$ cat config.mk
export PLATFORM = asap7
export DESIGN_NAME = piso_fifo_rd_sequencer
export DESIGN_NICKNAME = d
export VERILOG_FILES = /design/src/rtl/piso_fifo_rd_sequencer.sv
export SDC_FILE = /design/constraint.sdc
export NUM_CORES = 1
export LEC_CHECK = 0
export BUFFER_PORTS_ARGS = -buffer_cell BUFx4_ASAP7_75t_R
export CAP_MARGIN = 5
export CORE_MARGIN = 1
export CORE_UTILIZATION = 40
export CORNER = BC
export CTS_CLUSTER_SIZE = 25
export DETAILED_ROUTE_END_ITERATION = 7
export GPL_ROUTABILITY_DRIVEN = 0
export SYNTH_ARGS = -nofsm -noshare
export SYNTH_HDL_FRONTEND = slang
export SYNTH_SLANG_ARGS = --single-unit
$ cat constraint.sdc
# times in ps, capacitances in fF
create_clock -name clk_i -period 300 [get_ports clk_i]
set_clock_uncertainty 15 [all_clocks]
set_input_delay 60 -clock clk_i [delete_from_list [all_inputs] [get_ports clk_i]]
set_output_delay 60 -clock clk_i [all_outputs]
set_load 5 [all_outputs]
$ cat src/rtl/piso_fifo_rd_sequencer.sv
`default_nettype none
// ============================================================================
// piso_fifo_rd_sequencer : pops async-FIFO words and serialises them over valid/ready.
// Define PIPO_PARITY_EN to append an even-parity bit to every word.   Rev 1.0
// ============================================================================
module piso_fifo_rd_sequencer #(
   parameter int WIDTH     = 8,
   parameter int LSB_FIRST = 0,
   parameter int CNT_WIDTH = 16
) (
   input  logic                 clk_i,
   input  logic                 rst_n_i,
   input  logic                 enable_i,
   input  logic                 fifo_empty_i,
   input  logic [WIDTH-1:0]     fifo_rdata_i,
   input  logic                 fifo_rd_error_i,
   output logic                 fifo_rd_en_o,
   output logic                 sdata_o,
   output logic                 svalid_o,
   input  logic                 sready_i,
   output logic                 sof_o,
   output logic                 eof_o,
   output logic                 busy_o,
   output logic [CNT_WIDTH-1:0] words_sent_o,
   output logic [7:0]           rd_err_cnt_o
);

   localparam int            BW       = $clog2(WIDTH + 1);
   localparam logic [BW-1:0] LAST_BIT = BW'(WIDTH - 1);
`ifdef PIPO_PARITY_EN
   localparam bit            HAS_PARITY = 1'b1;
`else
   localparam bit            HAS_PARITY = 1'b0;
`endif

   typedef enum logic [2:0] {
      S_IDLE   = 3'd0,
      S_FETCH  = 3'd1,
      S_LOAD   = 3'd2,
      S_SHIFT  = 3'd3,
      S_PARITY = 3'd4
   } state_t;

   state_t                 state_q;
   logic [WIDTH-1:0]       shreg_q;
   logic [BW-1:0]          bit_cnt_q;
   logic                   rd_en_q;
   logic                   sdata_q;
   logic                   svalid_q;
   logic                   sof_q;
   logic                   eof_q;
   logic                   busy_q;
   logic [CNT_WIDTH-1:0]   words_q;
   logic [7:0]             rd_err_cnt_q;
`ifdef PIPO_PARITY_EN
   logic                   parity_q;
`endif

   logic [WIDTH-1:0]       shreg_d;
   logic                   start_ok;

   assign shreg_d  = (LSB_FIRST != 0) ? (shreg_q >> 1) : (shreg_q << 1);
   assign start_ok = enable_i && !fifo_empty_i;

   function automatic logic out_bit(input logic [WIDTH-1:0] w);
      return (LSB_FIRST != 0) ? w[0] : w[WIDTH-1];
   endfunction

   // Outputs are registered alongside the state so they change only on clock edges.
   always_ff @(posedge clk_i or negedge rst_n_i) begin
      if (!rst_n_i) begin
         state_q      <= S_IDLE;
         shreg_q      <= '0;
         bit_cnt_q    <= '0;
         rd_en_q      <= 1'b0;
         sdata_q      <= 1'b0;
         svalid_q     <= 1'b0;
         sof_q        <= 1'b0;
         eof_q        <= 1'b0;
         busy_q       <= 1'b0;
         words_q      <= '0;
         rd_err_cnt_q <= '0;
`ifdef PIPO_PARITY_EN
         parity_q     <= 1'b0;
`endif
      end else begin
         case (state_q)
            S_IDLE: begin
               if (start_ok) begin
                  state_q <= S_FETCH;
                  rd_en_q <= 1'b1;
                  busy_q  <= 1'b1;
               end
            end
            S_FETCH: begin
               rd_en_q <= 1'b0;
               state_q <= S_LOAD;
            end
            S_LOAD: begin
               if (fifo_rd_error_i) begin
                  if (rd_err_cnt_q != 8'hFF) rd_err_cnt_q <= rd_err_cnt_q + 8'd1;
                  state_q <= S_IDLE;
                  busy_q  <= 1'b0;
               end else begin
                  shreg_q   <= fifo_rdata_i;
                  bit_cnt_q <= '0;
                  svalid_q  <= 1'b1;
                  sdata_q   <= out_bit(fifo_rdata_i);
                  sof_q     <= 1'b1;
                  eof_q     <= !HAS_PARITY && (LAST_BIT == '0);
`ifdef PIPO_PARITY_EN
                  parity_q  <= ^fifo_rdata_i;
`endif
                  state_q   <= S_SHIFT;
               end
            end
            S_SHIFT: begin
               if (sready_i) begin
                  shreg_q   <= shreg_d;
                  bit_cnt_q <= bit_cnt_q + BW'(1);
                  sof_q     <= 1'b0;
                  if (bit_cnt_q == LAST_BIT) begin
`ifdef PIPO_PARITY_EN
                     sdata_q <= parity_q;
                     eof_q   <= 1'b1;
                     state_q <= S_PARITY;
`else
                     words_q  <= words_q + CNT_WIDTH'(1);
                     svalid_q <= 1'b0;
                     sdata_q  <= 1'b0;
                     eof_q    <= 1'b0;
                     if (start_ok) begin
                        state_q <= S_FETCH;
                        rd_en_q <= 1'b1;
                     end else begin
                        state_q <= S_IDLE;
                        busy_q  <= 1'b0;
                     end
`endif
                  end else begin
                     sdata_q <= out_bit(shreg_d);
                     eof_q   <= !HAS_PARITY && ((bit_cnt_q + BW'(1)) == LAST_BIT);
                  end
               end
            end
`ifdef PIPO_PARITY_EN
            S_PARITY: begin
               if (sready_i) begin
                  words_q  <= words_q + CNT_WIDTH'(1);
                  svalid_q <= 1'b0;
                  sdata_q  <= 1'b0;
                  eof_q    <= 1'b0;
                  if (start_ok) begin
                     state_q <= S_FETCH;
                     rd_en_q <= 1'b1;
                  end else begin
                     state_q <= S_IDLE;
                     busy_q  <= 1'b0;
                  end
               end
            end
`endif
            default: begin
               state_q  <= S_IDLE;
               svalid_q <= 1'b0;
               busy_q   <= 1'b0;
            end
         endcase
      end
   end

   assign fifo_rd_en_o = rd_en_q;
   assign sdata_o      = sdata_q;
   assign svalid_o     = svalid_q;
   assign sof_o        = sof_q;
   assign eof_o        = eof_q;
   assign busy_o       = busy_q;
   assign words_sent_o = words_q;
   assign rd_err_cnt_o = rd_err_cnt_q;

endmodule
`default_nettype wire
; Word-level counts from Yosys, hierarchy flattened
; Index checks and enable logic that the tools add are counted.
[word_totals]
ff_bits = 44
latch_bits = 0
ram_bits = 0
romBits = 0
in_bits = 14
wordCells = 77
mem_count = 0
[op_classes]
add_sub_neg = 3
multipliers = 0
div = 0
magnitude_cmp = 0
eq_ne = 12
n_shift = 0
n_mux = 36
bitwise_logic = 2
n_reduce_logical = 13
[op_table]
columns = operator, count
row1 = $mux 1, 19
row2 = $add 16x1->16 const B, 1
row3 = $reduce_and 3->1, 5
row4 = $mux 7, 2
row5 = $pmux 7 s2, 1
row6 = $ne 2x2->1 const B, 6
row7 = $pmux 3 s4, 1
row8 = $mux 3, 3
row9 = $add 8x1->8 const B, 1
row10 = $eq 4x3->1 const B, 2
row11 = $mux 4, 2
row12 = $ne 8x8->1 const B, 1
row13 = $pmux 4 s2, 1
row14 = $eq 3x2->1 const B, 2
row15 = $pmux 1 s2, 3
row16 = $pmux 1 s3, 2
row17 = $reduce_and 6->1, 1
row18 = $add 4x1->4 const B, 1
row19 = $pmux 1 s4, 1
row20 = $reduce_and 4->1, 1
row21 = $eq 3x1->1 const B, 1
row22 = $logic_not 3->1, 1
row23 = $reduce_bool 3->1, 1
row24 = $mux 2, 1
row25 = 5 further kinds, 6

; Longest topological paths before layout
; Gate-level depths: netlist of the first run.
[depth]
word_depth = 6
ltp_mapped = 6

; Worst setup path before layout of the first run
; OpenSTA, ideal clock, no wires.
[synth_path]
path_type = register to register
from = reg words_q[0], in the netlist words_sent_o[0]
to = reg words_q[10], in the netlist words_sent_o[10]
arrival_ps = 188.0
required_time_ps = 270.3
setup_slack_ps = 82.3
path_stages_with_launch = 6
n_path_buf = 1
cell_sequence = DFFASRHQNx1 -> OR4x1 -> OR4x1 -> BUFx2 -> OR5x1 -> XNOR2x2
[synth_via]
elab_chain_cells = 1
[synth_lines]
columns = item, line_no
row1 = "start, declared", 53  ; logic [CNT_WIDTH-1:0] words_q;
row2 = "start signal, assigned", 128  ; words_q <= words_q + CNT_WIDTH'(1);
row3 = $add 16x1->16, 128
; No other way between the ends.
; A chain may end at the register's enable or synchronous reset.

; Final worst setup path of the first run
[layout_path]
from = reg bit_cnt_q[0]
to = reg words_q[10], in the netlist words_sent_o[10]
[layout_via]
elab_chain_cells = 2
[layout_lines]
columns = item, line_no
row1 = "start, declared", 46  ; logic [BW-1:0] bit_cnt_q;
row2 = "start signal, assigned", 120  ; bit_cnt_q <= bit_cnt_q + BW'(1);
row3 = $eq 4x3->1, 122  ; if (bit_cnt_q == LAST_BIT) begin
row4 = $reduce_and 3->1 (no line), --
; No other way between the ends.

==> flow_metrics.py, run 1 <==
metrics = {
    "route": {
        "firstDrtPassIters": 4,
        "drt_iter0_markers": 60,
        "wl_m4_um": 46,
        "routedWlPerCell_um": 1.511,
        "drc_errors": 0,
        "dr_total_vias": 2192,
        "antenna_left": 0,
        "wirelength_m2_um": 229,
        "m3WireLength_um": 250,
        "drt_wl_total_um": 553,
        "routed_via_density": 5.989,
    },
    "flow_run": {
        "maxCapViolations": 0,
    },
    "worst_setup_path": {
        "critPathRequiredTime_ps": 313,
        "path_delay_family": "simple AND/OR/NAND/NOR gates",
        "crit_chain": "OR2x2 -> OR5x1 -> OR5x1 -> XNOR2x2",
        "r2r_cells": 4,
        "crit_top_cell": "OR5x1",
        "crit_type": "flip-flop to flip-flop",
        "worst-path-stages": 4,
        "slowest_delay_ps": 63,
        "crit_slowest_cell": "OR5x1",
        "cp_max_fo": 14,
        "crit_path_start_kind": "flip-flop",
        "worstSetupEndpointType": "flip-flop",
        "cp_data_arrival_time_ps": 257,
        "crit_buf_inv": 0,
    },
    "global_route": {
        "grt_pass1_wl_um": 931,
        "overflow": 0,
        "grt_max_degree": 44,
        "first_global_vias": 2010,
        "grt.total_usage": 0.05799,
    },
    "clock_tree": {
        "hold_buffers": 0,
        "cts_buffer_depth": 2,
        "cts_resized": 0,
        "clock_sinks": 43,
        "htree_levels": 2,
        "cts_tree": "done",
        "cts_buffers": 5,
        "cts_root_buf": "BUFx2",
        "post-cts-setup-buffers": 0,
        "clock_latency_ps": 40,
        "clk_pin_slew_ps": 30,
    },
    "cells_and_area": {
        "drive_above_1_share": 0.3046,
        "antenna-diode-count": 0,
        "utilization": 0.5297,
        "nNetsFinal": 315,
        "area_delta_synth_final_pct": 26.27,
        "fillCellCount": 435,
    },
    "power": {
        "irDropWorstVdd_mv": 4.375,
        "power_density_nw_per_um2": 22370,
        "leakage_nw": 19.66,
        "total_power_mw": 0.9123,
    },
    "timing": {
        "period_share": 0.8125,
        "maxClockFrequency_mhz": 4103,
        "period_minus_slack_ps": 243.7,
        "finalSetupViolCount": 0,
        "hold_viol": 0,
        "timing.final.max_slew_violations": 0,
        "rsz0062_at_grt": "false",
        "worst_slew_pin_slew_ps": 83.65,
        "setup-tns-final_ps": 0,
        "relSlewSlack": 0.7386,
    },
    "synthesis": {
        "synthCells": 213,
        "yosys.cell_types.count": 28,
        "ys.flop_type": "DFFASRHQNx1",
        "syn_avg_cell_area_um2": 0.1516,
        "synth_area_um2": 32.30,
        "ys.warnings.count": 1,
        "async_flop_share": 1.000,
        "ys_seq_area_frac": 0.5047,
        "synth_seq_cells": 43,
    },
    "floorplanning": {
        "die_y_um": 10.99,
        "core_um2": 76.98,
        "io_pins": 44,
        "start_util": 0.4195,
        "rows": 32,
        "dieArea_um2": 120.7,
        "die_w_um": 10.99,
    },
    "place": {
        "port_buffers": 43,
        "dp_hpwl_um": 412.5,
    },
    "hold_path": {
        "hp-class": "primary input to asynchronous set/reset pin",
    },
    "run_status": {
        "status": "complete, no violations",
    },
}
## registers in the layout (all words and copies together) (netlist names)
| signal | count |
|---|---|
| svalid_o | 1 |
| sdata_o | 1 |
| fifo_rd_en_o | 1 |
| bit_cnt_q | 4 |
| eof_o | 1 |
| sof_o | 1 |
| rd_err_cnt_o | 8 |
| busy_o | 1 |
| shreg_q | 7 |
| state_q | 2 |
| words_sent_o | 16 |
## layout make-up
cell class	instances	area, um^2	area share
well taps	64	1.866	0.04576
inverters	45	1.968	0.04827
repair buffers	47	4.739	0.1162
clock buffers	7	0.7727	0.01895
clock inverters	1	0.07290	0.001788
tie cells	43	1.881	0.04612
flip-flops and latches	43	16.30	0.3997
multi-input cells	116	13.18	0.3232
## cell usage in the layout, fill, tap and decap left out, drive strengths merged
cell type	n
BUF	54
INV	46
DFFASRHQN	43
TIEHI	43
XNOR2	18
OR4	16
OR3	16
AND2	11
OAI21	10
OA21	8
NOR2	6
AO221	6
AND3	4
AO21	3
OR5	3
NAND2	2
OR2	2
AND5	2
OA211	2
AOI21	1
NOR3	1
OAI22	1
OA22	1
AO22	1
AO32	1
AO31	1
## metal layers
metal,vias up,track usage,part of all wire
M1,831,-,-
M4,25,0.02279,0.083
M2,1227,0.1373,0.41
M5,0,0.02435,0.051
M7,-,0,0
M3,109,0.1030,0.45
M6,0,0,0
## Yosys cell counts (all sizes together), types with 3 or more instances
master | number | area, um^2
AND2 | 11 | 0.9623
AND3 | 4 | 0.3499
AO21 | 3 | 0.2624
AO221 | 6 | 0.8748
BUF | 8 | 0.8019
DFFASRHQN | 43 | 16.30
INV | 45 | 1.968
NOR2 | 6 | 0.5249
OA21 | 8 | 0.8165
OAI21 | 10 | 1.166
OR3 | 16 | 1.400
OR4 | 16 | 1.633
OR5 | 3 | 0.3499
XNOR2 | 18 | 2.974
## metrics by stage
| stage | area, um^2 | cells | hold WS (ps) | setup WS (ps) |
|---|---|---|---|---|
| after floorplan | 34.13 | 255 | 21.87 | 82.26 |
| after global placement | 39.93 | 358 | 23.30 | 54.29 |
| after detailed placement | 39.93 | 358 | 23.62 | 53.23 |
| after CTS | 40.78 | 366 | 12.95 | 57.51 |
| after global routing | 40.78 | 366 | 9.461 | 52.32 |
| final | 40.78 | 366 | 9.752 | 56.26 |
## power breakdown
group / total [mW] / switching [mW] / internal, mW
sequential: 0.349 / 0.0562 / 0.293
clock: 0.133 / 0.0709 / 0.0621
combinational: 0.430 / 0.223 / 0.207
total: 0.912 / 0.350 / 0.562
## final timing paths
kind,start,slack [ps],end
worst max-delay path,bit_cnt_q[0],56,words_sent_o[10]
worst min-delay path,rst_n_i,10,words_sent_o[14]
worst max register to register,bit_cnt_q[0],56,words_sent_o[10]
worst min register to register,eof_o,24,eof_o
max in group asynchronous,rst_n_i,234,bit_cnt_q[0]
min in group clk_i,fifo_rdata_i[0],18,shreg_q[0]
## cell families after synthesis
| logic type | after synthesis | synth area share |
|---|---|---|
| other | 1 | 0.001354 |
| AO/OA/AOI/OAI | 35 | 0.1314 |
| flip-flops | 43 | 0.5047 |
| XOR/XNOR | 18 | 0.09210 |
| buffers and inverters | 53 | 0.08578 |
| AND/OR/NAND/NOR | 63 | 0.1847 |
Power figures use the tool's default switching activity.
==> run 2, diff against run 1 <==
==> constraint.sdc (replaced) <==
# times in ps, capacitances in fF
create_clock -name clk_i -period 250 [get_ports clk_i]
set_clock_uncertainty 15 [all_clocks]
set_input_delay 50 -clock clk_i [delete_from_list [all_inputs] [get_ports clk_i]]
set_output_delay 50 -clock clk_i [all_outputs]
set_load 5 [all_outputs]
==> run 2 against run 1 <==
  * Via count rose by 1.1%
  * Global-route usage rose by 0.16 points
  * Critical path depth did not move
  * Core utilization rose by 0.34 points
  * Cell area rose by 0.64%
  * Wire length rose by 2.5%
  * Power rose by 20%
  * Final cell count rose by 1.1%
  * Sequential power rose by 18%
  * Count of clock-buffer cells in the layout did not move
  * Sequential share of layout area fell by 0.26 points
  * Combinational power rose by 24%
  * Largest power group unchanged
  * Highest routed layer unchanged
==> flow_metrics.py, run 2 (synthesis results as in run 1) <==
metrics = {
    "timing": {
        "finalSetupViolCount": 0,
        "worst_slew_pin_slew_ps": 76.12,
        "timing.final.max_slew_violations": 0,
        "setup-tns-final_ps": 0,
        "relSlewSlack": 0.7621,
        "hold_viol": 0,
        "rsz0062_at_grt": "false",
        "maxClockFrequency_mhz": 4472,
        "period_share": 0.8945,
        "fin_ws_ps": 26.38,
        "period_minus_slack_ps": 223.6,
    },
    "cells_and_area": {
        "fillCellCount": 448,
        "final_common_cell": "INVx1",
        "utilization": 0.5331,
        "multi_input_area_um2": 13.18,
        "layout_common_cells": "INVx1, DFFASRHQNx1, TIEHIx1, BUFx4",
        "nNetsFinal": 319,
        "largest_reg_flops": 16,
        "stdcell_area_um2": 41.04,
        "antenna-diode-count": 0,
        "area_delta_synth_final_pct": 27.09,
        "drive_above_1_share": 0.3137,
        "regArea_um2": 16.30,
    },
    "route": {
        "routedWlPerCell_um": 1.532,
        "drc_errors": 0,
        "dr_total_vias": 2216,
        "drt_wl_total_um": 567,
        "firstDrtPassIters": 4,
        "drt_iter0_markers": 93,
        "routed_via_density": 5.989,
        "antenna_left": 0,
    },
    "clock_tree": {
        "cts_tree": "done",
        "post-cts-setup-buffers": 0,
        "htree_levels": 2,
        "hold_buffers": 0,
        "cts_buffer_depth": 2,
        "cts_root_buf": "BUFx2",
        "clock_latency_ps": 40,
        "cts_buffers": 5,
        "clock_sinks": 43,
        "cts_resized": 0,
        "clk_pin_slew_ps": 28,
    },
    "floorplanning": {
        "rows": 32,
        "io_pins": 44,
        "dieArea_um2": 120.7,
        "die_w_um": 10.99,
        "start_util": 0.4195,
        "core_um2": 76.98,
        "die_y_um": 10.99,
    },
    "place": {
        "place_area_um2": 40.28,
        "port_buffers": 43,
        "preCtsSetupSlack_ps": 26.46,
        "dp_hpwl_um": 422.8,
    },
    "power": {
        "leakage_nw": 19.99,
        "power_density_nw_per_um2": 26650,
        "irDropWorstVdd_mv": 4.900,
    },
    "global_route": {
        "grt.total_usage": 0.05959,
        "grt_pass1_wl_um": 955,
        "first_global_vias": 2096,
        "overflow": 0,
        "grt_max_degree": 44,
    },
    "worst_setup_path": {
        "crit_path_start_kind": "flip-flop",
        "cp_max_fo": 9,
        "critPathRequiredTime_ps": 262,
        "cp_data_arrival_time_ps": 236,
        "crit_type": "flip-flop to flip-flop",
        "worstSetupEndpointType": "flip-flop",
    },
    "run_status": {
        "status": "complete, no violations",
    },
    "flow_run": {
        "maxCapViolations": 0,
    },
    "hold_path": {
        "hp-class": "primary input to asynchronous set/reset pin",
    },
}
run 2: cell count changes in the layout (fill, tap and decap cells not counted), sizes merged:
cell	delta
BUF	+4
run 2: worst max-delay path: stages (launching register included):
cell,delay (ps)
DFFASRHQNx1,53
OR4x1,37
OR4x1,46
OR5x1,38
XNOR2x2,22
run 2: path summary, 6_finish.rpt:
path | slack [ps] | depth (start not counted) | start | to
min in group clk_i | 8 | 3 | fifo_rdata_i[0] | shreg_q[0]
worst min-delay path | 5 | 1 | rst_n_i | words_sent_o[14]
worst max-delay path | 26 | 4 | words_sent_o[1] | words_sent_o[10]
worst min register to register | 24 | 1 | eof_o | eof_o
max in group asynchronous | 195 | 1 | rst_n_i | shreg_q[0]
worst max register to register | 26 | 4 | words_sent_o[1] | words_sent_o[10]
run 2: layer usage:
layer / track usage / wire length [um] / up-vias
M4: 0.02379 / 48 / 27
M6: 0 / 0 / 0
M5: 0.02435 / 28 / 0
M2: 0.1425 / 236 / 1235
M3: 0.1048 / 253 / 113
M7: 0 / 0 / -
M1: - / - / 841
run 2: layout make-up:
| class | count | share of cell area |
|---|---|---|
| Multi-Input combinational cell | 116 | 0.3211 |
| Timing Repair Buffer | 51 | 0.1240 |
| Tie cell | 43 | 0.04583 |
| Sequential cell | 43 | 0.3972 |
| Inverter | 45 | 0.04796 |
| Clock inverter | 1 | 0.002131 |
| Tap cell | 64 | 0.04547 |
| Clock buffer | 7 | 0.01634 |
run 2: stage by stage:
| step | total power [mW] | cells | hold WS, ps |
|---|---|---|---|
| 2_1_floorplan | 0.8281 | 255 | 18.10 |
| 3_3_place_gp | 0.9539 | 362 | 23.46 |
| 3_5_place_dp | 0.9553 | 362 | 23.32 |
| 4_1_cts | 1.100 | 370 | 4.902 |
| 5_1_grt | 1.134 | 370 | 3.064 |
| 6_report | 1.094 | 370 | 4.730 |
run 2: where the power goes:
group / switching (mW) / total [mW] / internal (mW)
clock: 0.0853 / 0.147 / 0.0620
combinational: 0.278 / 0.534 / 0.256
sequential: 0.0607 / 0.412 / 0.352
total: 0.424 / 1.09 / 0.670
==> run 3, diff against run 2 <==
--- a/config.mk
+++ b/config.mk
@@ -7,9 +7,9 @@
 export LEC_CHECK = 0
 export BUFFER_PORTS_ARGS = -buffer_cell BUFx4_ASAP7_75t_R
 export CAP_MARGIN = 5
-export CORE_MARGIN = 1
 export CORE_UTILIZATION = 40
 export CORNER = BC
+export CTS_BUF_LIST = BUFx4_ASAP7_75t_R BUFx8_ASAP7_75t_R
 export CTS_CLUSTER_SIZE = 25
 export DETAILED_ROUTE_END_ITERATION = 7
 export GPL_ROUTABILITY_DRIVEN = 0
==> run 3 against run 2 <==
  * Maximum frequency rose by 0.72%
  * Highest routed layer unchanged
  * Largest cell class unchanged
  * Sequential cell count did not move
  * Critical endpoint unchanged
  * Count of clock-buffer cells in the layout fell by 1
  * Core utilization did not move
==> flow_metrics.py, run 3 (synthesis results as in run 1) <==
metrics = {
    "cells_and_area": {
        "antenna-diode-count": 0,
        "drive_above_1_share": 0.3137,
        "utilization": 0.5331,
        "fillCellCount": 448,
        "regArea_um2": 16.30,
        "multi_input_area_um2": 13.18,
        "final_common_cell": "BUFx4",
        "nNetsFinal": 319,
        "area_delta_synth_final_pct": 27.09,
        "largest_reg_flops": 16,
        "layout_common_cells": "BUFx4, INVx1, DFFASRHQNx1, TIEHIx1",
    },
    "route": {
        "routed_via_density": 6.030,
        "firstDrtPassIters": 4,
        "routedWlPerCell_um": 1.535,
        "drc_errors": 0,
        "drt_wl_total_um": 568,
        "dr_total_vias": 2231,
        "antenna_left": 0,
        "drt_iter0_markers": 96,
    },
    "floorplanning": {
        "io_pins": 44,
        "die_y_um": 10.99,
        "core_um2": 76.98,
        "dieArea_um2": 120.7,
        "rows": 32,
        "start_util": 0.4195,
        "die_w_um": 10.99,
    },
    "power": {
        "leakage_nw": 19.99,
        "power_density_nw_per_um2": 26660,
        "irDropWorstVdd_mv": 4.795,
    },
    "worst_setup_path": {
        "r2r-start": "words_sent_o[1]",
        "r2r_cells": 4,
        "r2r_end": "words_sent_o[10]",
        "crit_slowest_cell": "DFFASRHQNx1",
        "cp_data_arrival_time_ps": 237,
        "r2r_slack_ps": 28,
        "crit_chain": "OR4x1 -> OR4x1 -> OR5x1 -> XNOR2x2",
        "cp_max_fo": 9,
        "crit_top_cell": "OR4x1",
        "crit_path_start_kind": "flip-flop",
        "critPathRequiredTime_ps": 264,
        "slowest_delay_ps": 51,
        "crit_type": "flip-flop to flip-flop",
        "worstSetupEndpointType": "flip-flop",
    },
    "clock_tree": {
        "hold_buffers": 0,
        "cts_tree": "done",
        "clk_pin_slew_ps": 19,
        "clock_sinks": 43,
        "htree_levels": 2,
        "cts_buffers": 5,
        "post-cts-setup-buffers": 0,
        "clock_latency_ps": 42,
        "cts_root_buf": "BUFx4",
        "cts_resized": 0,
        "cts_buffer_depth": 2,
    },
    "timing": {
        "period_share": 0.8881,
        "period_minus_slack_ps": 222.0,
        "maxClockFrequency_mhz": 4504,
        "timing.final.max_slew_violations": 0,
        "setup-tns-final_ps": 0,
        "worst_slew_pin_slew_ps": 78.00,
        "hold_viol": 0,
        "finalSetupViolCount": 0,
        "relSlewSlack": 0.7563,
        "rsz0062_at_grt": "false",
    },
    "hold_path": {
        "hp-class": "primary input to asynchronous set/reset pin",
    },
    "run_status": {
        "status": "complete, no violations",
    },
    "global_route": {
        "grt_max_degree": 44,
        "grt.total_usage": 0.05965,
        "grt_pass1_wl_um": 954,
        "overflow": 0,
        "first_global_vias": 2095,
    },
    "flow_run": {
        "maxCapViolations": 0,
    },
    "place": {
        "dp_hpwl_um": 422.8,
        "port_buffers": 43,
    },
}
[run 3: cell types whose count changed in the layout (fill, tap and decap cells not counted)]
cell / before / now
BUFx12: 1 / 0
INVx2: 0 / 1
BUFx4: 43 / 49
BUFx2: 6 / 0
[run 3: worst max path at each step]
| stage | from | end | slack [ps] | cells after the start |
|---|---|---|---|---|
| after floorplan | words_sent_o[0] | words_sent_o[10] | 32 | 5 |
| after global placement | sready_i | words_sent_o[10] | 29 | 6 |
| after detailed placement | sready_i | words_sent_o[10] | 26 | 6 |
| after CTS | words_sent_o[1] | words_sent_o[10] | 28 | 4 |
| final | words_sent_o[1] | words_sent_o[10] | 28 | 4 |
| after global routing | words_sent_o[1] | words_sent_o[10] | 23 | 4 |
[run 3: layer usage]
metal / global-route usage / up-vias / wire (um)
M1: - / 841 / -
M2: 0.1425 / 1246 / 234
M3: 0.1043 / 119 / 254
M4: 0.02379 / 25 / 51
M5: 0.02538 / 0 / 29
M6: 0 / 0 / 0
M7: 0 / - / 0
[run 3: through the flow]
stage / instance area, um^2 / total power, mW / setup slack [ps] / cells / hold WS (ps)
2_1_floorplan: 34.13 / 0.8281 / 32.26 / 255 / 18.10
3_3_place_gp: 40.28 / 0.9539 / 29.01 / 362 / 23.46
3_5_place_dp: 40.28 / 0.9553 / 26.46 / 362 / 23.32
4_1_cts: 41.04 / 1.101 / 28.37 / 370 / 5.408
5_1_grt: 41.04 / 1.134 / 22.72 / 370 / 4.284
6_report: 41.04 / 1.094 / 27.97 / 370 / 3.807
[run 3: power breakdown]
group / internal (mW) / switching [mW]
Sequential: 0.352 / 0.0608
Clock: 0.0614 / 0.0859
Combinational: 0.256 / 0.278
[run 3: worst max-delay path, delay by kind of cell (launching register included)]
family	cells	cell delay, ps
xor gates and xnor gates	1	22
DFF	1	51
and+or+nand+nor	3	121
[run 3: layout make-up]
cell class	instances	area share
well taps	64	0.04547
tie cells	43	0.04583
multi-input cells	116	0.3211
repair buffers	51	0.1240
inverters	45	0.04796
clock inverters	2	0.003552
clock buffers	6	0.01492
flip-flops and latches	43	0.3972
